`config.mk`:
```
export PLATFORM = asap7
export DESIGN_NAME = vreg_port_sequencer
export DESIGN_NICKNAME = d
export VERILOG_FILES = /design/src/rtl/vreg_port_sequencer.sv
export SDC_FILE = /design/constraint.sdc
export NUM_CORES = 1
export LEC_CHECK = 0
export ABC_CLOCK_PERIOD_IN_PS = 210
export BUFFER_PORTS_ARGS = -buffer_cell BUFx2_ASAP7_75t_R
export CORE_MARGIN = 2
export CORE_UTILIZATION = 35
export CORNER = BC
export CTS_CLUSTER_DIAMETER = 50
export DETAILED_ROUTE_END_ITERATION = 8
export PLACE_DENSITY = 0.78
export RECOVER_POWER = 25
export SYNTH_ARGS = -nofsm -noshare
export SYNTH_HDL_FRONTEND = slang
export SYNTH_SLANG_ARGS = --single-unit
```
`constraint.sdc`:
```
# times in ps, capacitances in fF
create_clock -name clk -period 210 [get_ports clk]
set_input_delay 10.5 -clock clk [delete_from_list [all_inputs] [get_ports clk]]
set_output_delay 10.5 -clock clk [all_outputs]
set_load 2 [all_outputs]
```
`src/rtl/vreg_port_sequencer.sv`:
```
// vreg_port_sequencer: steps one vector-register read or write command through
// a shared crossbar port, one element at a time, retrying any request that
// loses arbitration (no grant on the cycle after it was issued).
// Optional feature: define VREG_SEQ_TIMEOUT_EN to bound consecutive lost
// attempts at RETRY_LIMIT; the command is then dropped with an err pulse.
// Without it, retries are unbounded and err is tied low.
`timescale 1ns/1ps
module vreg_port_sequencer #(
    parameter int NUM_OF_VECTOR_REG = 32,
    parameter int VECTOR_REG_DEPTH  = 64,
    parameter int VECTOR_REG_WIDTH  = 64,
    parameter int RETRY_LIMIT       = 255,
    localparam int AW  = $clog2(VECTOR_REG_DEPTH),
    localparam int RPW = $clog2(NUM_OF_VECTOR_REG)
) (
    input  logic                        clk,
    input  logic                        reset,
    input  logic                        cmd_vld,
    output logic                        cmd_rdy,
    input  logic                        cmd_write,
    input  logic [RPW-1:0]              cmd_reg,
    input  logic [AW-1:0]               cmd_base,
    input  logic [AW:0]                 cmd_len,
    input  logic                        wr_vld,
    input  logic [VECTOR_REG_WIDTH-1:0] wr_data,
    output logic                        wr_rdy,
    output logic                        rd_vld,
    output logic [VECTOR_REG_WIDTH-1:0] rd_data,
    output logic                        req_vld,
    output logic                        req_write,
    output logic [RPW-1:0]              req_reg_ptr,
    output logic [AW-1:0]               req_addr,
    output logic [VECTOR_REG_WIDTH-1:0] req_data,
    input  logic                        rsp_vld,
    input  logic [VECTOR_REG_WIDTH-1:0] reg_rd_data,
    output logic                        done,
    output logic                        err
);

    localparam int IW = AW + 1;

    if (RETRY_LIMIT < 1) begin : g_cfg_chk
        $error("RETRY_LIMIT must be at least 1");
    end

    typedef enum logic [1:0] {IDLE, ISSUE, WAIT, DONE} state_t;

    state_t           state;
    logic             cmd_rdy_q;
    logic             write_q;
    logic [RPW-1:0]   reg_q;
    logic [AW-1:0]    base_q;
    logic [AW:0]      len_q;
    logic [AW:0]      idx;
    logic [AW:0]      idx_nxt;
    logic [AW-1:0]    elem_addr;
    logic             grant;

`ifdef VREG_SEQ_TIMEOUT_EN
    localparam int RW = $clog2(RETRY_LIMIT + 1);
    logic [RW-1:0]    retry_cnt;
    logic             err_q;
    assign err = err_q;
`else
    assign err = 1'b0;
`endif

    // Element address wraps inside the register (AW-bit add drops the carry).
    assign elem_addr = base_q + idx[AW-1:0];
    assign idx_nxt   = idx + IW'(1);

    // A grant only means something while a request is outstanding.
    assign grant = (state == WAIT) && rsp_vld;

    // Writes hold off issuing until the element stream has data.
    assign req_vld     = (state == ISSUE) && (!write_q || wr_vld);
    assign req_write   = req_vld && write_q;
    assign req_reg_ptr = req_vld ? reg_q : '0;
    assign req_addr    = req_vld ? elem_addr : '0;
    assign req_data    = req_write ? wr_data : '0;

    // Write data is popped only on grant, so a retried element resends the
    // same word; reads pass the register file data straight through.
    assign wr_rdy  = grant && write_q;
    assign rd_vld  = grant && !write_q;
    assign rd_data = rd_vld ? reg_rd_data : '0;

    assign cmd_rdy = cmd_rdy_q;
    assign done    = (state == DONE);

    // Command sequencing: accept, issue/wait per element, retry on lost grant.
    always_ff @(posedge clk or negedge reset) begin
        if (!reset) begin
            state     <= IDLE;
            cmd_rdy_q <= 1'b0;
            write_q   <= 1'b0;
            reg_q     <= '0;
            base_q    <= '0;
            len_q     <= '0;
            idx       <= '0;
`ifdef VREG_SEQ_TIMEOUT_EN
            retry_cnt <= '0;
            err_q     <= 1'b0;
`endif
        end else begin
`ifdef VREG_SEQ_TIMEOUT_EN
            err_q <= 1'b0;
`endif
            case (state)
                IDLE: begin
                    if (cmd_vld && cmd_rdy_q) begin
                        cmd_rdy_q <= 1'b0;
                        write_q   <= cmd_write;
                        reg_q     <= cmd_reg;
                        base_q    <= cmd_base;
                        len_q     <= cmd_len;
                        idx       <= '0;
`ifdef VREG_SEQ_TIMEOUT_EN
                        retry_cnt <= '0;
`endif
                        state     <= (cmd_len == '0) ? DONE : ISSUE;
                    end else begin
                        cmd_rdy_q <= 1'b1;
                    end
                end
                ISSUE: begin
                    if (req_vld) state <= WAIT;
                end
                WAIT: begin
                    if (rsp_vld) begin
                        idx   <= idx_nxt;
`ifdef VREG_SEQ_TIMEOUT_EN
                        retry_cnt <= '0;
`endif
                        state <= (idx_nxt == len_q) ? DONE : ISSUE;
                    end else begin
`ifdef VREG_SEQ_TIMEOUT_EN
                        if (32'(retry_cnt) + 1 >= RETRY_LIMIT) begin
                            err_q     <= 1'b1;
                            cmd_rdy_q <= 1'b1;
                            retry_cnt <= '0;
                            state     <= IDLE;
                        end else begin
                            retry_cnt <= retry_cnt + RW'(1);
                            state     <= ISSUE;
                        end
`else
                        state <= ISSUE;
`endif
                    end
                end
                DONE: begin
                    cmd_rdy_q <= 1'b1;
                    state     <= IDLE;
                end
                default: state <= IDLE;
            endcase
        end
    end

endmodule

```
# ---- Word level (Yosys, flattened, before mapping)
# Cells that the tools add are included.
dict set report totals {
  inputBits 152
  register_bits 29
  out_inout_bits 146
}
dict set report classes {
  add_sub_neg 2
  eq_ne 7
  mux 15
  reduce_logical 15
}
# operator n
set op_table {}
lappend op_table {{$mux W64} 2}
lappend op_table {{$mux W7} 2}
lappend op_table {{$pmux W7 S2} 1}
lappend op_table {{$mux W2} 5}
lappend op_table {{$pmux W2 S4} 1}
lappend op_table {{$add A7 B1 Y7 const B} 1}
lappend op_table {{$eq A7 B7 Y1} 1}
lappend op_table {{$logic_not A7 Y1} 1}
lappend op_table {{$add A6 B6 Y6} 1}
lappend op_table {{$logic_and A1 B1 Y1} 6}
lappend op_table {{$mux W6} 1}
lappend op_table {{$ne A2 B2 Y1 const B} 3}
lappend op_table {{$mux W5} 1}
lappend op_table {{$eq A2 B2 Y1 const B} 2}
lappend op_table {{$reduce_and A2 Y1} 2}
lappend op_table {{$reduce_bool A2 Y1} 2}
lappend op_table {{$reduce_and A3 Y1} 1}
lappend op_table {{$eq A2 B1 Y1 const B} 1}
lappend op_table {{$logic_not A2 Y1} 1}
lappend op_table {{$pmux W1 S2} 1}
lappend op_table {{$logic_not A1 Y1} 1}
lappend op_table {{$logic_or A1 B1 Y1} 1}
lappend op_table {{$mux W1} 1}

# ---- Longest topological paths before layout
# Gate-level depths: netlist of run 1.
dict set report logic_depth {
  depth_word 5
  ltp_mapped 10
  mapped_depth_nobuf 9
}

# ---- Worst setup path before layout of run 1
# No wires, ideal clock.
dict set report synth_path {
  path_type {flip-flop to output port}
  startpoint {register idx[0]}
  endpoint {output req_addr[4]}
  arrival_time_ps 220.0
  required_ps 199.5
  path_stages_with_launch 11
  slack_ps -20.5
  cell_sequence {DFFASRHQNx1 BUFx6f OR2x2 FAx1 INVx1 FAx1 INVx1 FAx1 XOR2x2 XNOR2x2 NOR2x1}
}
dict set report synth_between {
  elab_chain_len 2
}
# element line_no
set synth_rtl {}
lappend synth_rtl {{start: declaration} 54} ;# logic [AW:0] idx;
lappend synth_rtl {{start signal: assignment} 131} ;# idx <= idx_nxt;
lappend synth_rtl {{$add A6 B6 Y6} 69} ;# assign elem_addr = base_q + idx[AW-1:0];
lappend synth_rtl {{$mux W6} 79} ;# assign req_addr = req_vld ? elem_addr : '0;
lappend synth_rtl {{end: declaration} 32} ;# output logic [AW-1:0] req_addr,
# Every way passes these cells.

# ---- Worst setup path after layout of run 1
# Same ends and word-level chain as after synthesis.

==> results of run 1 <==
-- layout make-up --
cell class	count	area [um^2]
Inverter	13	0.583
Tap cell	76	2.22
Fill cell	595	39.5
Clock buffer	8	0.948
Timing Repair Buffer	368	28.1
Sequential cell	29	11.0
Tie cell	30	1.31
Multi-Input combinational cell	254	24.4
-- where the power goes --
part           switching [mW]  internal [mW]  total (mW)
sequential             0.0932          0.331       0.424
combinational           0.682          0.742        1.42
clock                  0.0737          0.106       0.180
total                   0.849           1.18        2.03
-- kinds of logic after synthesis --
| family | Yosys count | share of synthesized area [%] |
|---|---|---|
| flip-flops | 29 | 27.8 |
| XOR/XNOR | 13 | 5.27 |
| buffers and inverters | 50 | 10.4 |
| other | 2 | 0.221 |
| adder cells (fa/ha/maj) | 6 | 2.54 |
| AND/OR/NAND/NOR | 192 | 43.4 |
| AO/OA/AOI/OAI | 43 | 10.4 |
-- cell usage after synthesis (all sizes together) --
cell / n
BUF: 37
MAJ: 3
NOR3: 2
AO21: 29
XNOR2: 10
DFFASRHQN: 29
INV: 13
TIEHI: 1
NOR2: 35
OR2: 2
OA21: 6
AND2: 68
AND3: 72
XOR2: 3
FA: 3
OAI21: 7
OR4: 3
AOI21: 1
TIELO: 1
AND4: 2
OR3: 7
AND5: 1
-- timing repair --
action,CTS,global route
setup endpoints to repair,133,136
gates resized for setup,17,9
gates cloned,4,1
pin swaps,3,4
hold endpoints to repair,48,1
hold buffers,42,1
setup buffers,2,5
-- layout by cell type, fill, tap and decap left out, drive strengths merged, types with 6 or more instances in the layout --
| master | n |
|---|---|
| AND2 | 68 |
| AND3 | 72 |
| AO21 | 29 |
| BUF | 376 |
| DFFASRHQN | 29 |
| INV | 13 |
| NOR2 | 35 |
| OA21 | 6 |
| OAI21 | 7 |
| OR3 | 7 |
| TIEHI | 29 |
| XNOR2 | 10 |
-- sequential cells by signal, summed over array words and instances, names as in the netlist --
register,cells
write_q,1
reg_q,5
cmd_rdy,1
state,2
len_q,7
base_q,6
idx,7
-- final timing paths --
kind / start / end / slack [ps] / depth (start not counted)
max: idx[0] / req_addr[4] / -59 / 10
min reg2reg: idx[6] / idx[6] / 44 / 1
min: cmd_reg[2] / reg_q[2] / 8 / 4
max reg2reg: idx[2] / state[1] / 5 / 6
max in group asynchronous: reset / idx[0] / 148 / 5
min in group asynchronous: reset / len_q[3] / 12 / 4
-- worst register-to-register path: cells and delay by family, from the launching register on --
family | cells | stage delay [ps]
xor gates and xnor gates | 1 | 23
DFF | 1 | 52
buffers and inverters | 1 | 22
AOI/OAI and AO/OA | 2 | 30
and+or+nand+nor | 2 | 65
-- routing by layer --
layer | wire, um | share of wire (%)
M2 | 520 | 27
M3 | 795 | 41
M4 | 389 | 20
M5 | 244 | 13
M6 | 0 | 0
M7 | 0 | 0
-- per-stage QoR --
stage,TNS [ps],utilization [%]
2_1_floorplan,-33.9,-
3_3_place_gp,-32.4,58.2
3_5_place_dp,-33.6,58.2
4_1_cts,-1226,62.8
5_1_grt,-1642,63.4
6_report,-1073,63.4
==> results.md, run 1 <==
- The run finished, with violations left.
- The final reports fail on setup timing.
- After detailed routing, the total wire length is 1950 um.
- In this design, the critical path's most frequently occurring cell is FAx1.
- The area of the core region is 108 um^2.
- The total number of vias is 4747.
- The kind of critical path is flip-flop to output pin.
- The distinct cell type count of the synthesized netlist is 28.
- The first global-routing pass estimated 2690 um of wire.
- The max-slew violation total from the final report came to 0.
- For the worst setup path, the data required time is 200 ps.
- Measured along the y axis, the die boundary spans 14.6 um.
- Summing the sequential cell areas from Yosys gives 27.8% of the chip area.
- The final hold violation count came to 0.
- The overall die area is 214 um^2.
- Using the TritonRoute via totals, the vias-per-cell ratio works out to 6.10.
- Max-cap violations in this run came to 0.
- In the global route stage, M4 resource usage came out at 7.76%.
- 0 antenna diodes ended up in the layout.
- Global routing consumed, over all layers together, 10.2% of the routing resources.
- The final-stage net count is 856.
- Clock tree synthesis inserted a total of 5 buffers.
- Once detail routing completed, the nets flagged for antenna violations numbered 0.
- The combined area of all synthesized cells is 39.6 um^2.
- The M3 global-route usage is 18.5%.
- The count of H-tree levels built during CTS is 2.
- The maximum fanout along the worst path is 2.
- After synthesis, the cell types taking the most area are DFFASRHQNx1 (28%), AND3x1 (16%), AND2x2 (15%).
- The most used routing layer in global routing is M3.
- On the worst path, the slowest cell contributes a delay of 46 ps.
- The top achievable clock speed is 3710 MHz.
- STA classifies the critical path startpoint as a flip-flop.
- The worst setup path is captured at an output pin.
- The tree is rooted in a BUFx2.
- Once detailed placement completed, the half-perimeter wirelength came to 1650 um.
- In this run the tool buffered the top-level ports with 296 buffer cells.
- The cell count after synthesis is 335.
- The shortest period the worst path allows is 269 ps.
- The CTS tree is done.
- The sink count of the clock tree is 29.
- The path category of the worst min-delay check is input port to flip-flop.
- Data on the critical path arrives at its endpoint at 259 ps.
- In this run the biggest area consumer among cell types represents 27.8% of the synthesized area.
- After floorplanning, the core was divided into 38 placement rows.
- The fraction of M2 tracks used by global routing is 17.4%.
- The total power consumption of the routed design is 2.03 mW.
- Excluding fillers, the count of instances in the completed layout stands at 778.
- The iteration count of the initial detailed-routing pass is 4.
- The slew at the pin closest to its max-slew limit is 74.8 ps.
- The clock latency at the later pin of the worst-skew pair is 37 ps.
- Once layout is done, the placed cells without fillers occupy 68.5 um^2.
- The via count of the first global-routing pass came to 4295.
- Traced cell by cell, the critical path runs through OR2x2 > FAx1 > INVx1 > FAx1 > INVx1 > FAx1 > XOR2x2 > XNOR2x2 > NOR2x1 > BUFx3.
- Dividing the detail-routed wire length by the instance count gives 2.51 um.
- The pin count of the biggest net entering global routing is 69.
- The slowest library cell on the worst path is DFFASRHQNx1.
- The average cell area after synthesis is 0.118 um^2.
- After detailed placement, the design holds a cell count of 716.
- The synthesized design contains 29 register bits.
- For this design the ratio of total power to cell area is 29600 nW/um^2.
- The headroom to the max-slew limit is 76.6%.
- Setup repair after global routing could not meet its margin everywhere.
- The leakage power is 43.8 nW.
- The setup slack after placement is -19.9 ps.
- The number of violations reported at the end of detailed-routing iteration 0 is 102.
- The post-route netlist has 67.4% of its cells at a drive strength greater than 1.
- For this run, the number of Yosys warnings is 1.
- The maximum clock skew at final layout is 2.72 ps.
- The count of buffering cells on the critical path with inverters included is 3.
- The category of cells accounting for the largest share of critical-path delay is XOR/XNOR gates.
- The worst hold slack is 7.74 ps.
- The relative area change from synthesis to final layout is 73.1%.
- The placer congestion estimate is 0.561.
- The share of the cycle needed by the critical path after routing is 128%.
- The total overflow left after global routing is 0.
- In this run the deepest clock path goes through 2 buffers.
- Once placement finished, the instance area stood at 62.9 um^2.
- In the post-route analysis, the smallest setup slack over all paths is -59.3 ps.
- The clock-pin slew reported for the worst setup and hold paths after clock tree synthesis is 22 ps.
- The width of the chip is 14.6 um.
- IR analysis of the VDD net gives a maximum drop of 11.0 mV.
- The post-route DRC violation count is 0.
- Setup violations remaining at the end of the flow were counted as 68.
- During I/O placement, the number of pins put on the boundary was 298.
- The initial utilization of the core area, before any placement, comes to 36.6%.
- Summed over all instances, the cell type with the most area after synthesis is DFFASRHQNx1.
(Power assumes the default switching activity.)
==> run 2, diff against run 1 <==
--- a/config.mk
+++ b/config.mk
@@ -6,7 +6,7 @@
 export NUM_CORES = 1
 export LEC_CHECK = 0
 export ABC_CLOCK_PERIOD_IN_PS = 210
-export BUFFER_PORTS_ARGS = -buffer_cell BUFx2_ASAP7_75t_R
+export BUFFER_PORTS_ARGS = -buffer_cell BUFx4_ASAP7_75t_R
 export CORE_MARGIN = 2
 export CORE_UTILIZATION = 35
 export CORNER = BC
==> run 2 against run 1 <==
Compared with the run above: the run still ends with setup timing unresolved; worst hold slack got worse by 6.2 ps; clock skew rose by 0.40 ps; power rose by 8.4%; combinational power rose by 15%; clock power fell by 23%; core utilization rose by 8.9 points; sequential power rose by 2%; clock-buffer cell count fell by 2; final cell count fell by 1.0%.
==> results.md, run 2 (synthesis gave the netlist of run 1 again) <==
- The overall die area is 214 um^2 (unchanged).
- The min-delay analysis places its worst path in the category input port to flip-flop.
- The power spent charging and discharging nets came to 0.885 mW (+4.2%).
- Leaving out fill and tap cells, the most frequent cell in the layout is BUFx4.
- The clock network fraction of design power was 6.3% (-2.6 points).
- The setup slack after placement is -22.9 ps (-2.99 ps).
- The slew at the pin closest to its max-slew limit came to 93.6 ps (+18.8 ps).
- The critical path launch point is base_q[0].
- STA classifies the critical path endpoint as an output pin.
- The non-filler instance count after layout was 770 (-1.0%).
- The wire length reported by the detailed router is 2110 um (+8.0%).
- The slack of the critical path is -60.4 ps (-1.15 ps).
- The kind of critical path is flip-flop to output pin.
- The clock tree buffer depth is 2 (unchanged).
- The final cell area excluding filler cells is 78.2 um^2 (+14%).
- The leakage power came to 56.4 nW (+29%).
- The area occupied by multi-input gates came to 25.3 um^2 (+3.8%).
- The slowest library cell on the worst path is DFFASRHQNx1.
- The aggregate global routing overflow is 0 (unchanged).
- The most numerous cell type found on the critical path is FAx1.
- The area occupied by registers is 11.0 um^2 (unchanged).
- The number of filler instances in the final layout is 550 (-7.6%).
- The sequential power share is 19.7% (-1.2 points).
- The via count of the first global-routing pass is 4332 (+0.86%).
- The headroom to the max-slew limit is 70.7% (-5.9 points).
- The iteration count of the initial detailed-routing pass came to 3 (-1).
- The worst setup slack for register-to-register paths was 4 ps (-2 ps).
- The M3 wirelength from detailed routing is 870 um (+9.4%).
- The startpoint of the most critical hold path is cmd_write.
- The max-capacitance violation count is 0 (unchanged).
- The share of post-route cells with drive strength above 1 was 67.0% (-0.38 points).
- The required time of the critical path came to 200 ps (about the same).
- The max-slew violation total from the final report was 0 (unchanged).
- The placed wire-length estimate after detailed placement came to 1750 um (+6.4%).
- The startpoint of the most critical register-to-register path is idx[2].
- The routed length per placed instance was 2.74 um (+9.1%).
- The root buffer cell chosen for the clock tree is BUFx2.
- The area of the core region came to 108 um^2 (unchanged).
- The final core area utilization was 72.4% (+8.9 points).
- The M4 layer wire length in the routed design came to 408 um (+4.9%).
- The total power per unit cell area is 28100 nW/um^2 (-5.0%).
- The TritonCTS buffer count is 5 (unchanged).
- The flow ran to the end, but the final reports show violations.
- The width of the chip is 14.6 um (unchanged).
- The number of buffers inserted by port buffering is 296 (unchanged).
- In the final layout, the registers with the most flip-flops are idx (7), len_q (7), base_q (6).
- The number of vias per cell is 6.22 (+2.0%).
- The clock-pin slew reported for the worst setup and hold paths after clock tree synthesis is 21 ps (about the same).
- The total number of vias came to 4792 (+0.95%).
- The final number of setup-violating endpoints is 68 (unchanged).
- The post-route DRC violation count was 0 (unchanged).
- The sink count of the clock tree was 29 (unchanged).
- The placer congestion estimate is 0.548 (-2.4%).
- The maximum fanout along the worst path came to 2 (unchanged).
- In the layout the commonest cells are BUFx4 (274), AND3x1 (71), AND2x2 (50), BUFx2 (38), NOR2x1 (35).
- The number of cell rows came to 38 (unchanged).
- The post-placement cell area was 71.5 um^2 (+14%).
- The relative area change from synthesis to final layout is 97.6%.
- The switching fraction of total power was 40.2% (-1.6 points).
- The initial cell density of the core is 36.6% (unchanged).
- The number of placed I/O pins was 298 (unchanged).
- The final hold violation count was 0 (unchanged).
- The number of violations reported at the end of detailed-routing iteration 0 is 77 (-25%).
- The endpoint arrival time on the critical path is 260 ps (about the same).
- The clock latency at the later pin of the worst-skew pair is 37 ps (about the same).
- Setup repair after global routing could not meet its margin everywhere.
- The number of placed cells counting well taps is 716 (unchanged).
- The antenna violation net count after detailed routing is 0 (unchanged).
- The design internal power was 1.31 mW (+11%).
- The share of the cycle needed by the critical path after routing is 129% (+0.55 points).
- The count of H-tree levels built during CTS was 2 (unchanged).
- The M2 layer wirelength in the final routing is 566 um (+8.8%).
- The worst voltage drop across the vdd grid is 11.4 mV (+3.4%).
- The delay of the slowest critical-path stage is 45 ps (about the same).
- The final-stage net count is 848 (-0.93%).
- The checks that failed: setup timing.
- The total power consumption of the routed design was 2.20 mW (+8.4%).
- The combinational cell fraction of total power was 74.1% (+3.9 points).
- The maximum clock skew at final layout is 3.12 ps (+0.400 ps).
- The top achievable clock speed came to 3700 MHz (-0.42%).
- The pin count of the biggest net entering global routing is 41 (-41%).
- Traced cell by cell, the critical path runs through OR2x2 > FAx1 > INVx1 > FAx1 > INVx1 > FAx1 > XOR2x2 > XNOR2x2 > NOR2x1 > BUFx4f.
- The worst setup path is launched from a flip-flop.
- The global-route wire length before repair is 2870 um (+6.8%).
- The shortest period the worst path allows is 270 ps (+1.15 ps).
- The CTS tree is done.
- The total inserted antenna cells is 0 (unchanged).
- The total routing resource utilization after global routing is 11.1% (+0.97 points).
- The y dimension of the die was 14.6 um (unchanged).
==> run 2: cell type report <==
type | instances | share of cell area (%)
multi-input combinational | 254 | 32.4
timing repair buffer | 360 | 47.4
tap | 76 | 2.83
sequential | 29 | 14.1
clock inverter | 2 | 0.205
inverter | 13 | 0.746
tie | 30 | 1.68
clock buffer | 6 | 0.690
==> run 2: final timing paths <==
path,end,cells after the start
setup reg to reg,state[1],6
hold / removal,write_q,3
max in group asynchronous,cmd_rdy,3
setup / recovery,req_addr[4],10
min in group asynchronous,reg_q[0],3
hold reg to reg,idx[6],1
==> run 2: repair_timing <==
action | in CTS | in global routing
hold buffers | 24 | 9
hold endpoints to repair | 48 | 9
pin swaps | 19 | 1
gates cloned | 5 | 1
gates resized for setup | 73 | 9
endpoints found under the setup margin | 108 | 130
setup buffers | 4 | 3
==> run 2: power by group through the flow <==
stage          Clock (mW)  Combinational (mW)  Sequential [mW]
6_report            0.138                1.63            0.432
5_1_grt             0.146                1.69            0.439
4_1_cts             0.138                1.60            0.432
3_5_place_dp            0                1.47            0.441
3_3_place_gp            0                1.46            0.439
2_1_floorplan           0                1.04            0.419
==> run 2: routing by layer <==
| layer | share of wire [%] | vias up | global-route usage [%] |
|---|---|---|---|
| M2 | 27 | 2395 | 18.2 |
| M6 | 0 | 6 | 0 |
| M1 | - | 1772 | - |
| M7 | 0 | - | 0 |
| M4 | 19 | 163 | 8.92 |
| M3 | 41 | 450 | 20.9 |
| M5 | 12 | 6 | 7.43 |
==> run 2: worst max-delay path, delay by kind of cell (launching register included) <==
kind                       cells  cell delay (ps)
and+or+nand+nor                2               29
buffers and inverters          3               43
xor gates and xnor gates       2               54
DFF                            1               45
adders and majority gates      3               51
==> run 2: through the flow <==
step / setup TNS (ps) / hold WS (ps)
4_1_cts: -1107 / 0.0844
3_3_place_gp: -37.9 / 21.3
3_5_place_dp: -40.2 / 21.1
2_1_floorplan: -33.9 / -6.40
5_1_grt: -1623 / 0.216
6_report: -1124 / 1.53
==> run 3, diff against run 2 <==
--- a/config.mk
+++ b/config.mk
@@ -8,11 +8,11 @@
 export ABC_CLOCK_PERIOD_IN_PS = 210
 export BUFFER_PORTS_ARGS = -buffer_cell BUFx4_ASAP7_75t_R
 export CORE_MARGIN = 2
-export CORE_UTILIZATION = 35
+export CORE_UTILIZATION = 36
 export CORNER = BC
 export CTS_CLUSTER_DIAMETER = 50
 export DETAILED_ROUTE_END_ITERATION = 8
-export PLACE_DENSITY = 0.78
+export PLACE_DENSITY = 0.8
 export RECOVER_POWER = 25
 export SYNTH_ARGS = -nofsm -noshare
 export SYNTH_HDL_FRONTEND = slang
==> run 3 against run 2 <==
Compared with the run above: the flow still finishes with violations (setup timing); clock-buffer cell count unchanged; clock skew down 0.47 ps; global-route usage down 0.30 points; first-iteration DRC count up 14%; worst setup slack worse by 0.99 ps; final area up 7.4%; power up 8.9%; via count up 4.0%; critical path depth unchanged; flip-flop and latch count unchanged; final cell count up 1.0%; wire length up 9.0%; largest power group unchanged.
==> results.md, run 3 (synthesis gave the netlist of run 1 again) <==
- The flow ran to the end, but the final reports show violations.
- The checks that failed: setup timing.
- The total inserted antenna cells was 0 (unchanged).
- The max-capacitance violation count came to 0 (unchanged).
- The final number of setup-violating endpoints is 68 (unchanged).
- The number of placed I/O pins is 298 (unchanged).
- The pin count of the biggest net entering global routing is 69 (+68%).
- The placed wire-length estimate after detailed placement is 1730 um (-1.1%).
- The placer congestion estimate was 0.551 (+0.69%).
- The leakage power is 65.5 nW (+16%).
- The final hold violation count is 0 (unchanged).
- The slack of the critical path is -61.4 ps (-0.990 ps).
- The aggregate global routing overflow is 0 (unchanged).
- The via count of the first global-routing pass is 4251 (-1.9%).
- The clock tree buffer depth came to 2 (unchanged).
- The M2 layer wirelength in the final routing is 572 um (+1.1%).
- The kind of critical path is flip-flop to output pin.
- The area of the core region came to 107 um^2 (-1.0%).
- The path category of the worst min-delay check is input port to flip-flop.
- The number of cell rows was 38 (unchanged).
- The total routing resource utilization after global routing came to 10.8% (-0.30 points).
- The wire length reported by the detailed router is 2300 um (+9.0%).
- The initial cell density of the core is 37.0% (+0.38 points).
- The number of buffers inserted by port buffering is 296 (unchanged).
- The clock latency at the later pin of the worst-skew pair was 37 ps (about the same).
- The post-route DRC violation count was 0 (unchanged).
- The aggregate negative setup slack is -1143 ps (-19.7 ps).
- The overall die area came to 210 um^2 (-2.0%).
- The master cell of the clock root buffer is BUFx2.
- The sink count of the clock tree is 29 (unchanged).
- Leaving out fill and tap cells, the most frequent cell in the layout is BUFx4.
- The total power per unit cell area is 28500 nW/um^2 (+1.5%).
- Setup repair after global routing could not meet its margin everywhere.
- Routed signal wires occupy layers up through M5.
- The slew at the pin closest to its max-slew limit is 92.4 ps (-1.20 ps).
- The total power consumption of the routed design is 2.39 mW (+8.9%).
- The shortest period the worst path allows was 271 ps (+0.990 ps).
- The clock-pin slew reported for the worst setup and hold paths after clock tree synthesis is 23 ps (about the same).
- The antenna violation net count after detailed routing is 0 (unchanged).
- The global-route wire length before repair was 2790 um (-2.9%).
- The required time of the critical path is 200 ps (about the same).
- The sort of element at the start of the critical path is a flip-flop.
- The final cell area excluding filler cells is 83.9 um^2 (+7.4%).
- The worst setup path is captured at an output pin.
- In the final layout, the registers with the most flip-flops are idx (7), len_q (7), base_q (6).
- The count of H-tree levels built during CTS is 2 (unchanged).
- The share of post-route cells with drive strength above 1 is 67.4% (+0.38 points).
- The relative area change from synthesis to final layout is 112%.
- The number of filler instances in the final layout is 428 (-22%).
- The routed length per placed instance is 2.95 um (+7.9%).
- The CTS tree is done.
- The headroom to the max-slew limit is 71.1% (+0.37 points).
- The maximum clock skew at final layout came to 2.65 ps (-0.468 ps).
- The y dimension of the die came to 14.5 um (-1.0%).
- The number of violations reported at the end of detailed-routing iteration 0 is 88 (+14%).
- The TritonCTS buffer count came to 5 (unchanged).
- In the layout the commonest cells are BUFx4 (228), AND3x1 (71), BUFx6f (64), AND2x4 (55), BUFx2 (37).
- The final-stage net count is 856 (+0.94%).
- The M3 wirelength from detailed routing is 1070 um (+23%).
- The iteration count of the initial detailed-routing pass is 4 (+1).
- The worst setup slack for register-to-register paths is 3 ps (about the same).
- The max-slew violation total from the final report is 0 (unchanged).
- The setup slack after placement was -23.7 ps (-0.814 ps).
- The M4 layer wire length in the routed design was 429 um (+5.1%).
- The endpoint arrival time on the critical path was 261 ps (about the same).
- The width of the chip is 14.5 um (-1.0%).
- The share of the cycle needed by the critical path after routing is 129% (+0.47 points).
- The post-placement cell area is 71.6 um^2 (about the same).
- The maximum fanout along the worst path came to 2 (unchanged).
- The number of vias per cell is 6.41 (+2.9%).
- The worst voltage drop across the vdd grid was 15.3 mV (+34%).
- The top achievable clock speed is 3680 MHz (-0.36%).
- The total number of vias is 4984 (+4.0%).
==> run 3: cell types whose count changed in the layout (fill, tap and decap cells not counted), sizes merged <==
cell / previous run / this run
BUF: 366 / 374
==> run 3: timing repair <==
item | CTS | global route
setup endpoints to repair | 133 | 128
hold endpoints to repair | 48 | 7
setup buffers | 1 | 15
pin swaps | 4 | 58
resized for setup | 20 | 203
cloned | 1 | 6
hold buffers | 25 | 7
==> run 3: critical path, cell delays in order (launching register included) <==
cell and delay, ps:
DFFASRHQNx1 45, OR2x2 21, FAx1 15, INVx1 12, FAx1 17, INVx1 16
FAx1 20, XOR2x2 30, XNOR2x2 25, NOR2x1 8, BUFx4f 14
==> run 3: worst paths after layout <==
check	startpoint	end	cells after the start
worst max register to register	idx[1]	state[1]	6
worst max-delay path	base_q[0]	req_addr[4]	10
worst min-delay path	cmd_len[2]	len_q[2]	3
worst min register to register	idx[6]	idx[6]	1
min in group asynchronous	reset	reg_q[1]	3
max in group asynchronous	reset	state[1]	3
==> run 3: where the power goes <==
group | internal [mW] | total, mW | switching [mW]
clock | 0.0588 | 0.138 | 0.0789
combinational | 1.06 | 1.83 | 0.776
sequential | 0.331 | 0.422 | 0.0913
total | 1.45 | 2.39 | 0.946
==> run 3: area by class of cell <==
cell class                 count  area [um^2]  share of cell area, %
tap                           76         2.22                   2.64
inverter                      13        0.569                  0.677
timing repair buffer         368         40.5                   48.3
tie                           30         1.31                   1.56
sequential                    29         11.0                   13.1
clock inverter                 2        0.160                  0.191
clock buffer                   6        0.539                  0.643
multi-input combinational    254         27.6                   32.9
==> run 3: stage by stage <==
stage	instances	utilization [%]	hold slack (ps)
6_report	778	78.5	1.40
5_1_grt	778	78.5	0.0483
4_1_cts	752	70.0	0.0156
3_5_place_dp	717	66.9	21.5
3_3_place_gp	717	66.9	21.4
2_1_floorplan	363	-	-6.40
==> run 3: routing by layer <==
metal,vias up,global-route usage [%]
M1,1788,-
M2,2496,18.3
M3,517,19.7
M4,183,9.54
M5,0,6.46
M6,0,0
M7,-,0
